This run uses the IHP SG13G2 PDK with a modified .lib file. The gates' delay, capacitance and power values were changed, so the results differ from those of the original IHP SG13G2. The other PDK files (.lef, .gds, wire RC) are unchanged.

===== config.mk =====
export PLATFORM = ihp-sg13g2
export DESIGN_NAME = if_stage_flat
export DESIGN_NICKNAME = d
export VERILOG_FILES = /design/src/rtl/pipe_pkg.sv /design/src/rtl/if_stage_if.sv /design/src/rtl/sat_counter.sv /design/src/rtl/if_stage.sv /design/src/flat_wrapper.sv
export SDC_FILE = /design/constraint.sdc
export NUM_CORES = 1
export LEC_CHECK = 0
export ABC_AREA = 1
export BUFFER_PORTS_ARGS = -buffer_cell sg13g2_buf_2
export CORE_AREA = 20 20 224 146
export DETAILED_ROUTE_END_ITERATION = 8
export DIE_AREA = 0 0 244 166
export LIB_FILES = /design/modified/sg13g2_stdcell_typ_1p20V_25C.lib
export PLACE_DENSITY = 0.86
export SKIP_LAST_GASP = 1
export SLEW_MARGIN = 20
export SYNTH_ARGS = -nofsm -noshare
export SYNTH_HDL_FRONTEND = slang
export SYNTH_SLANG_ARGS = --single-unit

===== constraint.sdc =====
create_clock -name clk -period 4.85 [get_ports clk]
set_input_delay 0.485 -clock clk [delete_from_list [all_inputs] [get_ports clk]]
set_output_delay 0.485 -clock clk [all_outputs]
set_load 0.02 [all_outputs]

===== src/rtl/pipe_pkg.sv =====
// pipe_pkg: shared pipeline widths and constants for the fetch stage
package pipe_pkg;
  localparam int ADDR_W = 32;
  localparam int INSTR_W = 32;
  localparam logic [INSTR_W-1:0] NOP_INSTR = 32'h0000_0000;
  localparam logic [ADDR_W-1:0] RESET_PC_DEF = 32'h0000_0000;
endpackage


===== src/rtl/if_stage_if.sv =====
// if_stage_if: fetch-stage bus bundle
//   hazard/ID controls: stall, branch_taken/branch_target, jump/jump_target
//   imem: imem_addr out, imem_rdata in (combinational read)
//   IF/ID: if_id_instr, if_id_pc4, if_id_valid; perf: stall_cnt, flush_cnt
//   master = the fetch stage, slave = its environment
interface if_stage_if import pipe_pkg::*; #(parameter int CNT_W = 32);
  logic stall;
  logic branch_taken;
  logic [ADDR_W-1:0] branch_target;
  logic jump;
  logic [ADDR_W-1:0] jump_target;
  logic [ADDR_W-1:0] imem_addr;
  logic [INSTR_W-1:0] imem_rdata;
  logic [INSTR_W-1:0] if_id_instr;
  logic [ADDR_W-1:0] if_id_pc4;
  logic if_id_valid;
  logic [CNT_W-1:0] stall_cnt;
  logic [CNT_W-1:0] flush_cnt;
  modport master (
    input stall, branch_taken, branch_target, jump, jump_target, imem_rdata,
    output imem_addr, if_id_instr, if_id_pc4, if_id_valid, stall_cnt, flush_cnt
  );
  modport slave (
    output stall, branch_taken, branch_target, jump, jump_target, imem_rdata,
    input imem_addr, if_id_instr, if_id_pc4, if_id_valid, stall_cnt, flush_cnt
  );
endinterface


===== src/rtl/sat_counter.sv =====
// sat_counter: W-bit event counter that sticks at all-ones, cleared by async reset
//   clk, rst_n (async active-low), inc (count this edge), count (value)
module sat_counter #(parameter int W = 32) (
  input  logic clk,
  input  logic rst_n,
  input  logic inc,
  output logic [W-1:0] count
);
  always_ff @(posedge clk or negedge rst_n)
    if (!rst_n) count <= '0;
    else if (inc && count != '1) count <= count + W'(1);
endmodule


===== src/rtl/if_stage.sv =====
// if_stage: MIPS instruction fetch, PC register, next-PC select and IF/ID register
//   clk, rst_n (async active-low); bus: if_stage_if.master carrying hazard/redirect
//   controls, imem address/data, IF/ID outputs and stall/flush perf counters
module if_stage import pipe_pkg::*; #(
  parameter logic [ADDR_W-1:0] RESET_PC = RESET_PC_DEF,
  parameter int CNT_W = 32
) (
  input logic clk,
  input logic rst_n,
  if_stage_if.master bus
);
  logic [ADDR_W-1:0] pc, pc_next4, tgt, id_pc4;
  logic [INSTR_W-1:0] id_instr;
  logic id_valid, redirect;
  assign pc_next4 = pc + 32'd4;
  assign redirect = bus.jump | bus.branch_taken;
  assign tgt = bus.jump ? bus.jump_target : bus.branch_target;
  // a stall freezes everything, including any redirect presented alongside it
  always_ff @(posedge clk or negedge rst_n)
    if (!rst_n) begin
      pc <= RESET_PC;
      id_instr <= NOP_INSTR;
      id_pc4 <= '0;
      id_valid <= 1'b0;
    end else if (!bus.stall) begin
      pc <= redirect ? {tgt[ADDR_W-1:2], 2'b00} : pc_next4;
      id_instr <= redirect ? NOP_INSTR : bus.imem_rdata;
      id_pc4 <= redirect ? '0 : pc_next4;
      id_valid <= !redirect;
    end
  assign bus.imem_addr = pc;
  assign bus.if_id_instr = id_instr;
  assign bus.if_id_pc4 = id_pc4;
  assign bus.if_id_valid = id_valid;
  sat_counter #(.W(CNT_W)) u_stall_cnt (
    .clk(clk), .rst_n(rst_n), .inc(bus.stall), .count(bus.stall_cnt)
  );
  sat_counter #(.W(CNT_W)) u_flush_cnt (
    .clk(clk), .rst_n(rst_n), .inc(!bus.stall && redirect), .count(bus.flush_cnt)
  );
endmodule


===== src/flat_wrapper.sv =====
// flat-port wrapper written by rule: the top's interface ports become plain ports
module if_stage_flat import pipe_pkg::*;
#(
  parameter logic [ADDR_W-1:0] RESET_PC = RESET_PC_DEF,
  parameter int CNT_W = 32
)
  (clk, rst_n, bus_stall, bus_branch_taken, bus_branch_target, bus_jump, bus_jump_target, bus_imem_rdata, bus_imem_addr, bus_if_id_instr, bus_if_id_pc4, bus_if_id_valid, bus_stall_cnt, bus_flush_cnt);
  if_stage_if #(.CNT_W(CNT_W)) bus_i ();
  input logic clk;
  input logic rst_n;
  input wire logic [$bits(bus_i.stall)-1:0] bus_stall;
  input wire logic [$bits(bus_i.branch_taken)-1:0] bus_branch_taken;
  input wire logic [$bits(bus_i.branch_target)-1:0] bus_branch_target;
  input wire logic [$bits(bus_i.jump)-1:0] bus_jump;
  input wire logic [$bits(bus_i.jump_target)-1:0] bus_jump_target;
  input wire logic [$bits(bus_i.imem_rdata)-1:0] bus_imem_rdata;
  output wire logic [$bits(bus_i.imem_addr)-1:0] bus_imem_addr;
  output wire logic [$bits(bus_i.if_id_instr)-1:0] bus_if_id_instr;
  output wire logic [$bits(bus_i.if_id_pc4)-1:0] bus_if_id_pc4;
  output wire logic [$bits(bus_i.if_id_valid)-1:0] bus_if_id_valid;
  output wire logic [$bits(bus_i.stall_cnt)-1:0] bus_stall_cnt;
  output wire logic [$bits(bus_i.flush_cnt)-1:0] bus_flush_cnt;
  assign bus_i.stall = bus_stall;
  assign bus_i.branch_taken = bus_branch_taken;
  assign bus_i.branch_target = bus_branch_target;
  assign bus_i.jump = bus_jump;
  assign bus_i.jump_target = bus_jump_target;
  assign bus_i.imem_rdata = bus_imem_rdata;
  assign bus_imem_addr = bus_i.imem_addr;
  assign bus_if_id_instr = bus_i.if_id_instr;
  assign bus_if_id_pc4 = bus_i.if_id_pc4;
  assign bus_if_id_valid = bus_i.if_id_valid;
  assign bus_stall_cnt = bus_i.stall_cnt;
  assign bus_flush_cnt = bus_i.flush_cnt;
  if_stage #(.RESET_PC(RESET_PC), .CNT_W(CNT_W)) u_core (.clk(clk), .rst_n(rst_n), .bus(bus_i));
endmodule

===== ihp-sg13g2_excerpts/config.mk =====
# From ihp-sg13g2/config.mk (excerpt)
# The design's config.mk overrides what is set with ?=.
export DONT_USE_CELLS += \
sg13g2_lgcp_1 \
sg13g2_sighold \
sg13g2_slgcp_1 \
sg13g2_dfrbp_2
export IO_PLACER_V ?= Metal2
export IO_PLACER_H ?= Metal3
export CORE_MARGIN ?= 17.5
export PLACE_DENSITY ?= 0.65
export MIN_ROUTING_LAYER    ?= Metal2
export MAX_ROUTING_LAYER    ?= Metal5

===== ihp-sg13g2_excerpts/tech.lef =====
# From ihp-sg13g2/lef/sg13g2_tech.lef (excerpt)
LAYER Metal1
  TYPE ROUTING ;
  DIRECTION HORIZONTAL ;
  PITCH 0.42 ;
  WIDTH 0.16 ;
END Metal1
LAYER Metal2
  TYPE ROUTING ;
  DIRECTION VERTICAL ;
  PITCH 0.48 ;
  WIDTH 0.20 ;
END Metal2
LAYER Metal3
  TYPE ROUTING ;
  DIRECTION HORIZONTAL ;
  PITCH 0.42 ;
  WIDTH 0.20 ;
END Metal3
LAYER Metal4
  TYPE ROUTING ;
  DIRECTION VERTICAL ;
  PITCH 0.48 ;
  WIDTH 0.20 ;
END Metal4
LAYER Metal5
  TYPE ROUTING ;
  DIRECTION HORIZONTAL ;
  PITCH 0.42 ;
  WIDTH 0.20 ;
END Metal5
# From ihp-sg13g2/lef/sg13g2_stdcell.lef (excerpt)
SITE CoreSite
  CLASS CORE ;
  SIZE 0.48 BY 3.78 ;
END CoreSite

===== ihp-sg13g2_excerpts/setRC.tcl =====
# From ihp-sg13g2/setRC.tcl (excerpt)
# kohm/um and pF/um, for estimates until the routed wires are extracted.
set_layer_rc -layer Metal2 -resistance 2.53519E-03 -capacitance 1.69121E-04
set_layer_rc -layer Metal3 -resistance 1.54329E-03 -capacitance 1.82832E-04
set_layer_rc -layer Metal4 -resistance 6.31424E-04 -capacitance 1.66454E-04
set_layer_rc -layer Metal5 -resistance 6.84051E-04 -capacitance 8.57431E-05
set_wire_rc -signal -resistance 2.07259E-03 -capacitance 1.73072E-04
set_wire_rc -clock -resistance 2.48603E-03 -capacitance 1.44812E-04

===== ihp-sg13g2_excerpts/modified/cells.lib =====
/* modified .lib (not the original values) */
/* An excerpt, not the whole library; the values are the modified ones that the flow read. Cells:
   for some kinds of gate, the type with the most total area after synthesis. It also covers part of
   the worst setup path after layout. Delay tables are given for some arcs of that path, cut to the
   rows and columns near its slews and loads. The other tables are samples, cut to their first index
   points. Everything else is left out. */
/* /design/modified/sg13g2_stdcell_typ_1p20V_25C.lib (modified) */
library (sg13g2_stdcell_typ_1p20V_25C) {
  delay_model : table_lookup;
  capacitive_load_unit (1,pf);
  leakage_power_unit : "1pW";
  time_unit : "1ns";
  voltage_unit : "1V";
  input_threshold_pct_fall : 50;
  input_threshold_pct_rise : 50;
  nom_voltage : 1.2;
  output_threshold_pct_fall : 50;
  output_threshold_pct_rise : 50;
  slew_lower_threshold_pct_fall : 20;
  slew_lower_threshold_pct_rise : 20;
  slew_upper_threshold_pct_fall : 80;
  slew_upper_threshold_pct_rise : 80;
  power_lut_template (POWER_7x7ds1) {
    variable_1 : input_transition_time;
    variable_2 : total_output_net_capacitance;
  }
  lu_table_template (TIMING_DELAY_7x7ds1) {
    variable_1 : input_net_transition;
    variable_2 : total_output_net_capacitance;
  }
  power_lut_template (passive_POWER_7x1ds1) {
    variable_1 : input_transition_time;
  }
  cell (sg13g2_a21oi_1) {
    area : 9.072;
    cell_leakage_power : 70.9757;
    pin (Y) {
      direction : "output";
      function : "!((A1*A2)+B1)";
      max_capacitance : 0.3;
      timing () {
        related_pin : "A1";
        timing_sense : negative_unate;
        timing_type : combinational;
        cell_fall (TIMING_DELAY_7x7ds1) {
          index_1 ("0.0186, 0.0966, 0.174");
          index_2 ("0.0234, 0.039, 0.0648");
          values ( \
            "0.134277, 0.198303, 0.303911", \
            "0.176287, 0.240891, 0.346468", \
            "0.213236, 0.281434, 0.38842" \
          );
        }
      }
      internal_power () {
        related_pin : "B1";
        rise_power (POWER_7x7ds1) {
          index_1 ("0.0186, 0.0966");
          index_2 ("0.001, 0.0234");
          values ( \
            "0.00222683, 0.00267113", \
            "0.0021678, 0.00242401" \
          );
        }
      }
    }
    pin (A1) {
      direction : "input";
      capacitance : 0.00334545;
      rise_capacitance : 0.00331437;
      fall_capacitance : 0.00337653;
    }
    pin (A2) {
      direction : "input";
      capacitance : 0.00338493;
      rise_capacitance : 0.00343636;
      fall_capacitance : 0.00333351;
    }
    pin (B1) {
      direction : "input";
      capacitance : 0.0031949;
      rise_capacitance : 0.00327317;
      fall_capacitance : 0.00311665;
    }
  }
  cell (sg13g2_and2_1) {
    area : 9.072;
    cell_leakage_power : 105.96;
    pin (X) {
      direction : "output";
      function : "(A*B)";
      max_capacitance : 0.3;
    }
    pin (A) {
      direction : "input";
      capacitance : 0.00272054;
      rise_capacitance : 0.00272248;
      fall_capacitance : 0.00271859;
    }
    pin (B) {
      direction : "input";
      capacitance : 0.00271365;
      rise_capacitance : 0.00277077;
      fall_capacitance : 0.00265653;
    }
  }
  cell (sg13g2_and3_1) {
    area : 12.7008;
    pin (X) {
      direction : "output";
      function : "(A*B*C)";
      max_capacitance : 0.3;
      timing () {
        related_pin : "A";
        timing_sense : positive_unate;
        timing_type : combinational;
        cell_rise (TIMING_DELAY_7x7ds1) {
          index_1 ("0.0966, 0.174");
          index_2 ("0.001, 0.0234");
          values ( \
            "0.131436, 0.213643", \
            "0.156437, 0.240302" \
          );
        }
      }
    }
    pin (A) {
      direction : "input";
      capacitance : 0.00271322;
      rise_capacitance : 0.0027056;
      fall_capacitance : 0.00272083;
    }
    pin (B) {
      direction : "input";
      capacitance : 0.00269042;
      rise_capacitance : 0.00273549;
      fall_capacitance : 0.00264535;
    }
    pin (C) {
      direction : "input";
      capacitance : 0.00269905;
      rise_capacitance : 0.00275697;
      fall_capacitance : 0.00264113;
    }
  }
  cell (sg13g2_buf_1) {
    area : 7.2576;
    cell_leakage_power : 44.1268;
    pin (X) {
      direction : "output";
      function : "A";
      max_capacitance : 0.3;
      timing () {
        related_pin : "A";
        timing_sense : positive_unate;
        timing_type : combinational;
        cell_fall (TIMING_DELAY_7x7ds1) {
          index_1 ("0.0186, 0.0966, 0.174");
          index_2 ("0.001, 0.0234, 0.039");
          values ( \
            "0.0553332, 0.113286, 0.149913", \
            "0.0897554, 0.149243, 0.185939", \
            "0.110692, 0.171637, 0.208448" \
          );
        }
      }
    }
    pin (A) {
      direction : "input";
      capacitance : 0.00192388;
      rise_capacitance : 0.00194882;
      fall_capacitance : 0.00189894;
    }
  }
  cell (sg13g2_dfrbpq_1) {
    area : 48.9888;
    cell_leakage_power : 336.941;
    pin (Q) {
      direction : "output";
      function : "IQ";
      max_capacitance : 0.3;
      timing () {
        related_pin : "CLK";
        timing_sense : non_unate;
        timing_type : rising_edge;
        cell_rise (TIMING_DELAY_7x7ds1) {
          index_1 ("0.0186, 0.0966");
          index_2 ("0.0234, 0.039");
          values ( \
            "0.23928, 0.286062", \
            "0.280478, 0.327385" \
          );
        }
      }
    }
    pin (CLK) {
      direction : "input";
      capacitance : 0.0026312;
      rise_capacitance : 0.00282088;
      fall_capacitance : 0.00240989;
      internal_power () {
        rise_power (passive_POWER_7x1ds1) {
          index_1 ("0.0186, 0.0966, 0.174");
          values ( \
            "0.00961072, 0.00927463, 0.0092976" \
          );
        }
      }
    }
    pin (D) {
      direction : "input";
      capacitance : 0.00134864;
      rise_capacitance : 0.00133905;
      fall_capacitance : 0.00135823;
    }
    pin (RESET_B) {
      direction : "input";
      capacitance : 0.00483233;
      rise_capacitance : 0.00484176;
      fall_capacitance : 0.00482446;
    }
    ff (IQ,IQN) {
      clear : "RESET_B'";
      clocked_on : "CLK";
      next_state : "D";
    }
  }
  cell (sg13g2_inv_1) {
    area : 5.4432;
    cell_leakage_power : 43.4722;
    pin (Y) {
      direction : "output";
      function : "!(A)";
      max_capacitance : 0.3;
      internal_power () {
        related_pin : "A";
        rise_power (POWER_7x7ds1) {
          index_1 ("0.0186, 0.0966");
          index_2 ("0.001, 0.0234");
          values ( \
            "0.00132098, 0.0016987", \
            "0.00132059, 0.00148844" \
          );
        }
      }
    }
    pin (A) {
      direction : "input";
      capacitance : 0.00312552;
      rise_capacitance : 0.00318193;
      fall_capacitance : 0.00306912;
    }
  }
  cell (sg13g2_inv_2) {
    area : 7.2576;
    pin (Y) {
      direction : "output";
      function : "!(A)";
      max_capacitance : 0.6;
      timing () {
        related_pin : "A";
        timing_sense : negative_unate;
        timing_type : combinational;
        cell_rise (TIMING_DELAY_7x7ds1) {
          index_1 ("0.0186, 0.0966, 0.174");
          index_2 ("0.001, 0.0468");
          values ( \
            "0.0200276, 0.0944184", \
            "0.0377031, 0.141922", \
            "0.0462857, 0.179318" \
          );
        }
      }
    }
    pin (A) {
      direction : "input";
      capacitance : 0.00618562;
      rise_capacitance : 0.00629628;
      fall_capacitance : 0.00607495;
    }
  }
  cell (sg13g2_mux2_1) {
    area : 18.144;
    cell_leakage_power : 118.243;
    pin (X) {
      direction : "output";
      function : "(!S*A0)+(S*A1)";
      max_capacitance : 0.3;
      timing () {
        related_pin : "A0";
        timing_sense : positive_unate;
        timing_type : combinational;
        cell_rise (TIMING_DELAY_7x7ds1) {
          index_1 ("0.0186, 0.0966");
          index_2 ("0.001, 0.0234");
          values ( \
            "0.0839835, 0.159055", \
            "0.121735, 0.19716" \
          );
        }
      }
    }
    pin (A0) {
      direction : "input";
      capacitance : 0.00336447;
      rise_capacitance : 0.00341584;
      fall_capacitance : 0.00331308;
    }
    pin (A1) {
      direction : "input";
      capacitance : 0.00349038;
      rise_capacitance : 0.00354155;
      fall_capacitance : 0.00343921;
    }
    pin (S) {
      direction : "input";
      capacitance : 0.00611088;
      rise_capacitance : 0.00616687;
      fall_capacitance : 0.00605488;
    }
  }
  cell (sg13g2_nand2_1) {
    area : 7.2576;
    cell_leakage_power : 30.8733;
    pin (Y) {
      direction : "output";
      function : "!(A*B)";
      max_capacitance : 0.3;
    }
    pin (A) {
      direction : "input";
      capacitance : 0.00331882;
      rise_capacitance : 0.00336679;
      fall_capacitance : 0.00327085;
    }
    pin (B) {
      direction : "input";
      capacitance : 0.00342484;
      rise_capacitance : 0.00356043;
      fall_capacitance : 0.00328923;
    }
  }
  cell (sg13g2_nand2_2) {
    area : 10.8864;
    pin (Y) {
      direction : "output";
      function : "!(A*B)";
      max_capacitance : 0.6;
      timing () {
        related_pin : "A";
        timing_sense : negative_unate;
        timing_type : combinational;
        cell_fall (TIMING_DELAY_7x7ds1) {
          index_1 ("0.0186, 0.0966, 0.174, 0.3294, 0.6408");
          index_2 ("0.001, 0.0468");
          values ( \
            "0.0491334, 0.227422", \
            "0.0861356, 0.300696", \
            "0.107013, 0.364342", \
            "0.135114, 0.464478", \
            "0.175834, 0.613714" \
          );
        }
      }
    }
    pin (A) {
      direction : "input";
      capacitance : 0.00643036;
      rise_capacitance : 0.00653685;
      fall_capacitance : 0.00632388;
    }
    pin (B) {
      direction : "input";
      capacitance : 0.0065701;
      rise_capacitance : 0.00684516;
      fall_capacitance : 0.00629504;
    }
  }
  cell (sg13g2_nor2_1) {
    area : 7.2576;
    cell_leakage_power : 36.4863;
    pin (Y) {
      direction : "output";
      function : "!(A+B)";
      max_capacitance : 0.3;
    }
    pin (A) {
      direction : "input";
      capacitance : 0.00364882;
      rise_capacitance : 0.00361462;
      fall_capacitance : 0.00368302;
    }
    pin (B) {
      direction : "input";
      capacitance : 0.00350287;
      rise_capacitance : 0.00359132;
      fall_capacitance : 0.00341441;
    }
  }
  cell (sg13g2_nor2b_1) {
    area : 9.072;
    pin (Y) {
      direction : "output";
      function : "!(A+!B_N)";
      max_capacitance : 0.3;
      timing () {
        related_pin : "B_N";
        timing_sense : positive_unate;
        timing_type : combinational;
        cell_rise (TIMING_DELAY_7x7ds1) {
          index_1 ("0.0966, 0.174");
          index_2 ("0.001, 0.0234, 0.039");
          values ( \
            "0.153926, 0.345998, 0.477502", \
            "0.185404, 0.37774, 0.509195" \
          );
        }
      }
    }
    pin (A) {
      direction : "input";
      capacitance : 0.00350818;
      rise_capacitance : 0.00359686;
      fall_capacitance : 0.0034195;
    }
    pin (B_N) {
      direction : "input";
      capacitance : 0.00271912;
      rise_capacitance : 0.00275536;
      fall_capacitance : 0.00268289;
    }
  }
  cell (sg13g2_o21ai_1) {
    area : 9.072;
    cell_leakage_power : 60.7872;
    pin (Y) {
      direction : "output";
      function : "!((A1+A2)*B1)";
      max_capacitance : 0.3;
      timing () {
        related_pin : "A1";
        timing_sense : negative_unate;
        timing_type : combinational;
        cell_rise (TIMING_DELAY_7x7ds1) {
          index_1 ("0.0186, 0.0966, 0.174");
          index_2 ("0.001, 0.0234");
          values ( \
            "0.0675099, 0.225863", \
            "0.0963018, 0.258592", \
            "0.115023, 0.286603" \
          );
        }
      }
    }
    pin (A1) {
      direction : "input";
      capacitance : 0.00337155;
      rise_capacitance : 0.00346418;
      fall_capacitance : 0.00327892;
    }
    pin (A2) {
      direction : "input";
      capacitance : 0.0033406;
      rise_capacitance : 0.00352754;
      fall_capacitance : 0.00315366;
    }
    pin (B1) {
      direction : "input";
      capacitance : 0.00320963;
      rise_capacitance : 0.00329962;
      fall_capacitance : 0.00311964;
    }
  }
  cell (sg13g2_or4_1) {
    area : 14.5152;
    cell_leakage_power : 95.5639;
    pin (X) {
      direction : "output";
      function : "(A+B+C+D)";
      max_capacitance : 0.3;
      timing () {
        related_pin : "D";
        timing_sense : positive_unate;
        timing_type : combinational;
        cell_fall (TIMING_DELAY_7x7ds1) {
          index_1 ("0.0966, 0.174, 0.3294");
          index_2 ("0.001, 0.0234");
          values ( \
            "0.174905, 0.266335", \
            "0.200075, 0.291924", \
            "0.240205, 0.333705" \
          );
        }
      }
    }
    pin (A) {
      direction : "input";
      capacitance : 0.00256197;
      rise_capacitance : 0.00257501;
      fall_capacitance : 0.00254893;
    }
    pin (B) {
      direction : "input";
      capacitance : 0.00247218;
      rise_capacitance : 0.00250693;
      fall_capacitance : 0.00243744;
    }
    pin (C) {
      direction : "input";
      capacitance : 0.00243975;
      rise_capacitance : 0.00249022;
      fall_capacitance : 0.00238929;
    }
    pin (D) {
      direction : "input";
      capacitance : 0.00235847;
      rise_capacitance : 0.0024617;
      fall_capacitance : 0.00225523;
    }
  }
  cell (sg13g2_tielo) {
    area : 7.2576;
    cell_leakage_power : 27.1886;
    pin (L_LO) {
      direction : "output";
      function : "0";
    }
  }
  cell (sg13g2_xnor2_1) {
    area : 14.5152;
    cell_leakage_power : 74.0115;
    pin (Y) {
      direction : "output";
      function : "!(A^B)";
      max_capacitance : 0.3;
      timing () {
        related_pin : "A";
        timing_sense : non_unate;
        timing_type : combinational;
        cell_rise (TIMING_DELAY_7x7ds1) {
          index_1 ("0.0186, 0.0966");
          index_2 ("0.001, 0.0234");
          values ( \
            "0.0598357, 0.205057", \
            "0.0901316, 0.240441" \
          );
        }
      }
    }
    pin (A) {
      direction : "input";
      capacitance : 0.00505961;
      rise_capacitance : 0.00508948;
      fall_capacitance : 0.00502974;
    }
    pin (B) {
      direction : "input";
      capacitance : 0.00457948;
      rise_capacitance : 0.00459865;
      fall_capacitance : 0.00456031;
    }
  }
}

(results with the modified .lib)
# Word-level counts from Yosys, hierarchy flattened
# Index checks and enable logic that the tools add are counted.
[word_totals] elab_cells=21 regBits=161 output_inout_bits=161 in_bits=101
[op_classes] eq_ne=2 bitwise_logic=1 add_sub_neg=3 n_reduce_logical=5 muxes=4
[op_table] cell="32-bit 2-to-1 mux" n=4
[op_table] cell="32-bit by 1-bit adder with 32-bit output (second input constant)" n=2
[op_table] cell="32-bit != test (second input constant)" n=2
[op_table] cell="32-bit by 3-bit adder with 32-bit output (second input constant)" n=1
[op_table] cell="1-bit logical AND" n=3
[op_table] cell="1-bit zero test" n=2
[op_table] cell="1-bit bitwise OR" n=1

# Logic depth before layout (Yosys ltp)
[logic_depth] depth_word=3 ltp_mapped=21

# Modules after synthesis
# Synthesis repeated with hierarchy kept, for this count alone.
[hier_totals] hier_cells=926 area_unflattened_um2=14422.1
[by_module_without_submodules] mod="if_stage" cells_per_inst=536 area_each_um2=8169.7 n_inst=1
[by_module_without_submodules] mod="sat_counter" cells_per_inst=195 area_each_um2=3126.2 n_inst=2

# Worst setup path before layout
# No wires, ideal clock.
[synth_path] path_kind="register to register" start="register u_core.u_stall_cnt.count[0]" end="register u_core.u_stall_cnt.count[26]" path_slack_ns=1.549 stages_incl_launch_ff=20 synth_period_minus_slack_ns=3.301 n_path_buf=1 setup_time_ns=0.137 arrival_ns=3.164 path_cell_list="dfrbpq_1 > nand2_2 > nor2b_2 > nand3_1 > or4_1 > inv_2 > nand2_2 > nor2_2 > nand2_2 > nor2_2 > nand2_2 > nor2_2 > nand3_1 > nor2_2 > nand3_1 > or4_1 > buf_4 > nor3_2 > xnor2_1 > a21oi_1"
[synth_via] elab_chain_cells=2 elab_cells_between_ends=3
[synth_rtl] item="start: declaration" line_no="sat_counter.sv:7" source="output logic [W-1:0] count"
[synth_rtl] item="start signal: assignment" line_no="sat_counter.sv:11" source="else if (inc && count != '1) count <= count + W'(1);"
[synth_rtl] item="parallel branches: the longest is 2 deep, another holds 32-bit by 1-bit adder with 32-bit output"
# Several ways; the timed one is not identified.
# A chain may end at the register's enable or synchronous reset.

# Worst setup path in the final report
[layout_path] start="register u_core.u_flush_cnt.count[0]" end="register u_core.u_flush_cnt.count[22]"
[layout_via] elab_chain_cells=2 elab_cells_between_ends=3
[layout_rtl] item="start: declaration" line_no="sat_counter.sv:7"
[layout_rtl] item="start signal: assignment" line_no="sat_counter.sv:11"
[layout_rtl] item="parallel branches: the longest is 2 deep, another holds 32-bit by 1-bit adder with 32-bit output"
# Several ways; the timed one is not identified.

# Cells and area after synthesis, for the excerpt's cell types
[synth_cell_usage] cell="dfrbpq_1" n=157 total_area_um2=7691.2
[synth_cell_usage] cell="a21oi_1" n=100 total_area_um2=907.2
[synth_cell_usage] cell="inv_1" n=153 total_area_um2=832.8
[synth_cell_usage] cell="o21ai_1" n=64 total_area_um2=580.6
[synth_cell_usage] cell="xnor2_1" n=38 total_area_um2=551.6
[synth_cell_usage] cell="nand2_1" n=70 total_area_um2=508.0
[synth_cell_usage] cell="nor2_1" n=68 total_area_um2=493.5
[synth_cell_usage] cell="or4_1" n=28 total_area_um2=406.4
[synth_cell_usage] cell="buf_1" n=39 total_area_um2=283.0
[synth_cell_usage] cell="nand2_2" n=8 total_area_um2=87.1
[synth_cell_usage] cell="and2_1" n=8 total_area_um2=72.6
[synth_cell_usage] cell="mux2_1" n=3 total_area_um2=54.4
[synth_cell_usage] cell="nor2b_1" n=6 total_area_um2=54.4
[synth_cell_usage] cell="and3_1" n=3 total_area_um2=38.1
[synth_cell_usage] cell="inv_2" n=2 total_area_um2=14.5
[synth_cell_usage] cell="tielo" n=1 total_area_um2=7.3
[synth_cell_usage] cell="other types (18)" n=106 total_area_um2=1161.1
[synth_cell_usage] cell="total" n=854 total_area_um2=13744.0

# Slew, load and delay along the final worst setup path
# With extracted wires. A load is pins plus wire; the timer also models wire resistance, so a delay can differ from the table's value at that load.
[layout_path_start] path_kind="register to register" launch_clock_arrival_ns=0.3526
[layout_arcs] cell="dfrbpq_1" arc="CLK to Q" edge_in_out="rise to rise" input_wire_delay_ns=0.0000 input_slew_ns=0.0261 fanout=4 load_pF=0.0258 cell_delay_ns=0.2504
[layout_arcs] cell="nand2_2" arc="B to Y" edge_in_out="rise to fall" input_wire_delay_ns=0.0001 input_slew_ns=0.1193 fanout=2 load_pF=0.0094 cell_delay_ns=0.1470
[layout_arcs] cell="nor2b_1" arc="A to Y" edge_in_out="fall to rise" input_wire_delay_ns=0.0001 input_slew_ns=0.0866 fanout=2 load_pF=0.0132 cell_delay_ns=0.1953
[layout_arcs] cell="nand2_2" arc="A to Y" edge_in_out="rise to fall" input_wire_delay_ns=0.0001 input_slew_ns=0.1952 fanout=2 load_pF=0.0128 cell_delay_ns=0.1797
[layout_arcs] cell="nor2_2" arc="B to Y" edge_in_out="fall to rise" input_wire_delay_ns=0.0001 input_slew_ns=0.1333 fanout=2 load_pF=0.0123 cell_delay_ns=0.1490
[layout_arcs] cell="nand2_2" arc="A to Y" edge_in_out="rise to fall" input_wire_delay_ns=0.0001 input_slew_ns=0.1222 fanout=2 load_pF=0.0116 cell_delay_ns=0.1461
[layout_arcs] cell="nor2b_2" arc="A to Y" edge_in_out="fall to rise" input_wire_delay_ns=0.0000 input_slew_ns=0.1082 fanout=4 load_pF=0.0223 cell_delay_ns=0.1816
[layout_arcs] cell="and3_1" arc="A to X" edge_in_out="rise to rise" input_wire_delay_ns=0.0003 input_slew_ns=0.1706 fanout=3 load_pF=0.0146 cell_delay_ns=0.2063
[layout_arcs] cell="nand3_1" arc="A to Y" edge_in_out="rise to fall" input_wire_delay_ns=0.0002 input_slew_ns=0.0838 fanout=2 load_pF=0.0122 cell_delay_ns=0.2447
[layout_arcs] cell="nor2b_2" arc="A to Y" edge_in_out="fall to rise" input_wire_delay_ns=0.0002 input_slew_ns=0.2241 fanout=3 load_pF=0.0164 cell_delay_ns=0.1891
[layout_arcs] cell="nand2b_2" arc="B to Y" edge_in_out="rise to fall" input_wire_delay_ns=0.0001 input_slew_ns=0.1623 fanout=3 load_pF=0.0142 cell_delay_ns=0.1759
[layout_arcs] cell="or4_1" arc="D to X" edge_in_out="fall to fall" input_wire_delay_ns=0.0001 input_slew_ns=0.1321 fanout=3 load_pF=0.0168 cell_delay_ns=0.2510
[layout_arcs] cell="inv_2" arc="A to Y" edge_in_out="fall to rise" input_wire_delay_ns=0.0001 input_slew_ns=0.0924 fanout=3 load_pF=0.0216 cell_delay_ns=0.0828
[layout_arcs] cell="nand2_2" arc="A to Y" edge_in_out="rise to fall" input_wire_delay_ns=0.0004 input_slew_ns=0.0697 fanout=4 load_pF=0.0257 cell_delay_ns=0.1821
[layout_arcs] cell="or4_1" arc="D to X" edge_in_out="fall to fall" input_wire_delay_ns=0.0006 input_slew_ns=0.1786 fanout=3 load_pF=0.0214 cell_delay_ns=0.2846
[layout_arcs] cell="or4_1" arc="D to X" edge_in_out="fall to fall" input_wire_delay_ns=0.0004 input_slew_ns=0.1118 fanout=3 load_pF=0.0145 cell_delay_ns=0.2348
[layout_arcs] cell="inv_1" arc="A to Y" edge_in_out="fall to rise" input_wire_delay_ns=0.0002 input_slew_ns=0.0831 fanout=3 load_pF=0.0137 cell_delay_ns=0.0938
[layout_arcs] cell="a21oi_1" arc="A1 to Y" edge_in_out="rise to fall" input_wire_delay_ns=0.0000 input_slew_ns=0.0815 fanout=5 load_pF=0.0250 cell_delay_ns=0.1744
[layout_arcs] cell="buf_1" arc="A to X" edge_in_out="fall to fall" input_wire_delay_ns=0.0003 input_slew_ns=0.1616 fanout=7 load_pF=0.0266 cell_delay_ns=0.1754
[layout_arcs] cell="buf_1" arc="A to X" edge_in_out="fall to fall" input_wire_delay_ns=0.0002 input_slew_ns=0.0939 fanout=6 load_pF=0.0252 cell_delay_ns=0.1521
[layout_arcs] cell="nand2b_1" arc="B to Y" edge_in_out="fall to rise" input_wire_delay_ns=0.0002 input_slew_ns=0.0886 fanout=2 load_pF=0.0129 cell_delay_ns=0.1626
[layout_arcs] cell="nor2b_1" arc="B_N to Y" edge_in_out="rise to rise" input_wire_delay_ns=0.0002 input_slew_ns=0.1326 fanout=1 load_pF=0.0020 cell_delay_ns=0.1773
[layout_path_end] arrival_ns=4.3925 required_time_ns=5.0679 path_slack_ns=0.6754

(results with the modified .lib)
==> results.toml <==
[outcome]
violations = "fanout limit"
status = "finished with violations"

[detailed_routing]
first_iter_violations = 375
ant_nets = 0
drt-total-wl_um = 32300
firstDrtPassIters = 4
drc = 0
vias = 6881
wl_per_cell_um = 27.2
routed_via_density = 5.79

[setup_path]
cp_max_fo = 7
startpoint = "u_core.u_flush_cnt.count[0]"
cp-end-kind = "flop"
cp.required_ps = 5070
crit_arrival_ps = 4390
r2r_end = "u_core.u_flush_cnt.count[22]"
r2r-start = "u_core.u_flush_cnt.count[0]"
reg2reg_depth = 21
critPathLaunchType = "flop"
worstSetupPathType = "flop to flop"
endpoint = "u_core.u_flush_cnt.count[22]"
rrSetupSlack_ps = 680

[final_layout]
area_delta_synth_final_pct = 29.2
drive_above_1_share_pct = 27.2
fin_area_um2 = 17800
nets = 1289
n_antenna_cell = 0

[floorplan]
rows = 32
ios = 262
dieWidth_um = 244
core_um2 = 24600
well_tap_count = 0
start_util_pct = 55.8
dieArea_um2 = 40500
die_h_um = 166

[cts]
cts_buffers = 49
insertion_delay_ps = 360
cts_root_buffer = "buf_8"
clkTransAtPathRegs_ps = 30
clockBufferDepth = 3
post_cts.repair.setup_buffers = 0
htreeDepth = 5
clkSinkCount = 157
ctsResizeCount = 0
hold_buffers = 0
cts_tree = "built"

[power_and_ir_drop]
power_density_nw_per_um2 = 190
peakVddDrop_mv = 2.82
leakage_uw = 0.278

[placement]
gp_congestion = 0.574
placed_cell_area_um2 = 16200
dp_hpwl_um = 25600
portBuffers = 253

[sta]
final-hold-violation-count = 0
relSlewSlack_pct = 70.9
period_share_pct = 86.1
slew_viol_final = 0
period_needed_ps = 4170
tns_ps = 0
drv_fanout = 1
tightestPinTransition_ps = 729
rsz0062_at_grt = "no"
fmaxAchievable_mhz = 240
fin_skew_ps = 6.02
finalSetupViolations = 0

[logic_synthesis]
synthTopCellsByCount = "dfrbpq_1 (157), inv_1 (153), a21oi_1 (100)"
ys_warn_count = 1
synth_area_leader_cell = "dfrbpq_1"
yosys.area.top_type_share_pct = 56.0
synth_most_common_cell = "dfrbpq_1"
avgSynthCellArea_um2 = 16.1
yosysSeqAreaShare_pct = 56.0
synth_cell_types = 34
synth-seq-cells = 157
synth_ff_type = "dfrbpq_1"
syn-cell-area_um2 = 13700
synth.area.top_cells = "dfrbpq_1 (56%), a21oi_1 (6.6%), inv_1 (6.1%), o21ai_1 (4.2%), a22oi_1 (4.0%)"
synth_cells = 854

[grt]
grt_pass1_wl_um = 48900
grt_max_degree = 17
gr-total-overflow = 0
grt_usage_pct = 10.3
antenna_found_initial = 0
grt_pass1_vias = 7131

[min_path]
hp-class = "flop to flop"

[flow_run]
drv_cap = 0
==> registers in the layout, summed over array words and instances, names as in the netlist <==
signal                    count
u_core.bus.imem_addr         30
u_core.bus.if_id_pc4         30
u_core.u_flush_cnt.count     32
u_core.bus.if_id_valid        1
u_core.u_stall_cnt.count     32
u_core.bus.if_id_instr       32
==> area by class of cell <==
| cell class | instances | area (um^2) |
|---|---|---|
| clock buffer | 49 | 1500 |
| clock inverter | 3 | 16.3 |
| fill | 1095 | 6860 |
| inverter | 155 | 847 |
| multi-input combinational | 498 | 4870 |
| sequential | 157 | 7690 |
| tie | 4 | 29.0 |
| timing repair buffer | 323 | 2800 |
==> worst max-delay path, stage by stage (launching register included) <==
cell,delay [ps]
dfrbpq_1,250
nand2_2,150
nor2b_1,200
nand2_2,180
nor2_2,150
nand2_2,150
nor2b_2,180
and3_1,210
nand3_1,240
nor2b_2,190
nand2b_2,180
or4_1,250
inv_2,80
nand2_2,180
or4_1,280
or4_1,230
inv_1,90
a21oi_1,170
buf_1,180
buf_1,150
nand2b_1,160
nor2b_1,180
==> cells in the final DEF, fill, tap and decap left out, types with 8 or more instances in the layout <==
cell	synthesis	layout
buf_2	2	253
nand2_2	8	8
dfrbpq_1	157	157
buf_8	0	33
buf_1	39	70
a21oi_1	100	100
nor3_1	8	8
xnor2_1	38	38
nor2_1	68	68
nand2b_1	8	8
o21ai_1	64	64
a22oi_1	51	51
or4_1	28	28
and2_1	8	8
nand3_1	9	9
nand2_1	70	70
buf_16	0	16
inv_1	153	156
==> metal layers <==
metal   GRT usage (%)  wire (um)
Metal3           16.8      14600
Metal2           25.2      17300
Metal5              0          0
Metal4         0.0212        520
==> stage by stage <==
| step | total power [uW] | setup slack [ps] | util [%] | hold slack [ps] | instances |
|---|---|---|---|---|---|
| after floorplan | 2050 | 1550 | - | 355 | 857 |
| after global placement | 2250 | 1040 | 66.0 | 300 | 1137 |
| after detailed placement | 2270 | 843 | 66.0 | 306 | 1137 |
| after CTS | 3380 | 721 | 72.1 | 297 | 1189 |
| after global routing | 3490 | 266 | 72.1 | 296 | 1189 |
| final | 3370 | 675 | 72.1 | 312 | 1189 |
==> worst min-delay path by stage <==
| stage | startpoint | endpoint | slack, ps | cells after the start |
|---|---|---|---|---|
| 2_1_floorplan | u_core.u_flush_cnt.count[6] | u_core.u_flush_cnt.count[6] | 360 | 1 |
| 3_3_place_gp | u_core.u_flush_cnt.count[14] | u_core.u_flush_cnt.count[14] | 300 | 1 |
| 3_5_place_dp | u_core.u_flush_cnt.count[14] | u_core.u_flush_cnt.count[14] | 310 | 1 |
| 4_1_cts | bus_imem_rdata[24] | u_core.bus.if_id_instr[24] | 300 | 3 |
| 5_1_grt | bus_imem_rdata[21] | u_core.bus.if_id_instr[21] | 300 | 3 |
| 6_report | u_core.u_flush_cnt.count[14] | u_core.u_flush_cnt.count[14] | 310 | 1 |
==> cell families after synthesis <==
group           synth area share (%)
simple gates                    15.1
compound gates                  15.2
buf+inv                         8.57
flops                           56.0
xor+xnor                        4.65
mux                            0.396
other cells                   0.0528
==> where the power goes <==
group          switching, uW  total, uW  internal [uW]
Sequential              90.6       1780           1690
Clock                    401       1110            703
Combinational            329        484            155
Total                    821       3370           2550
Power figures use the tool's default switching activity.
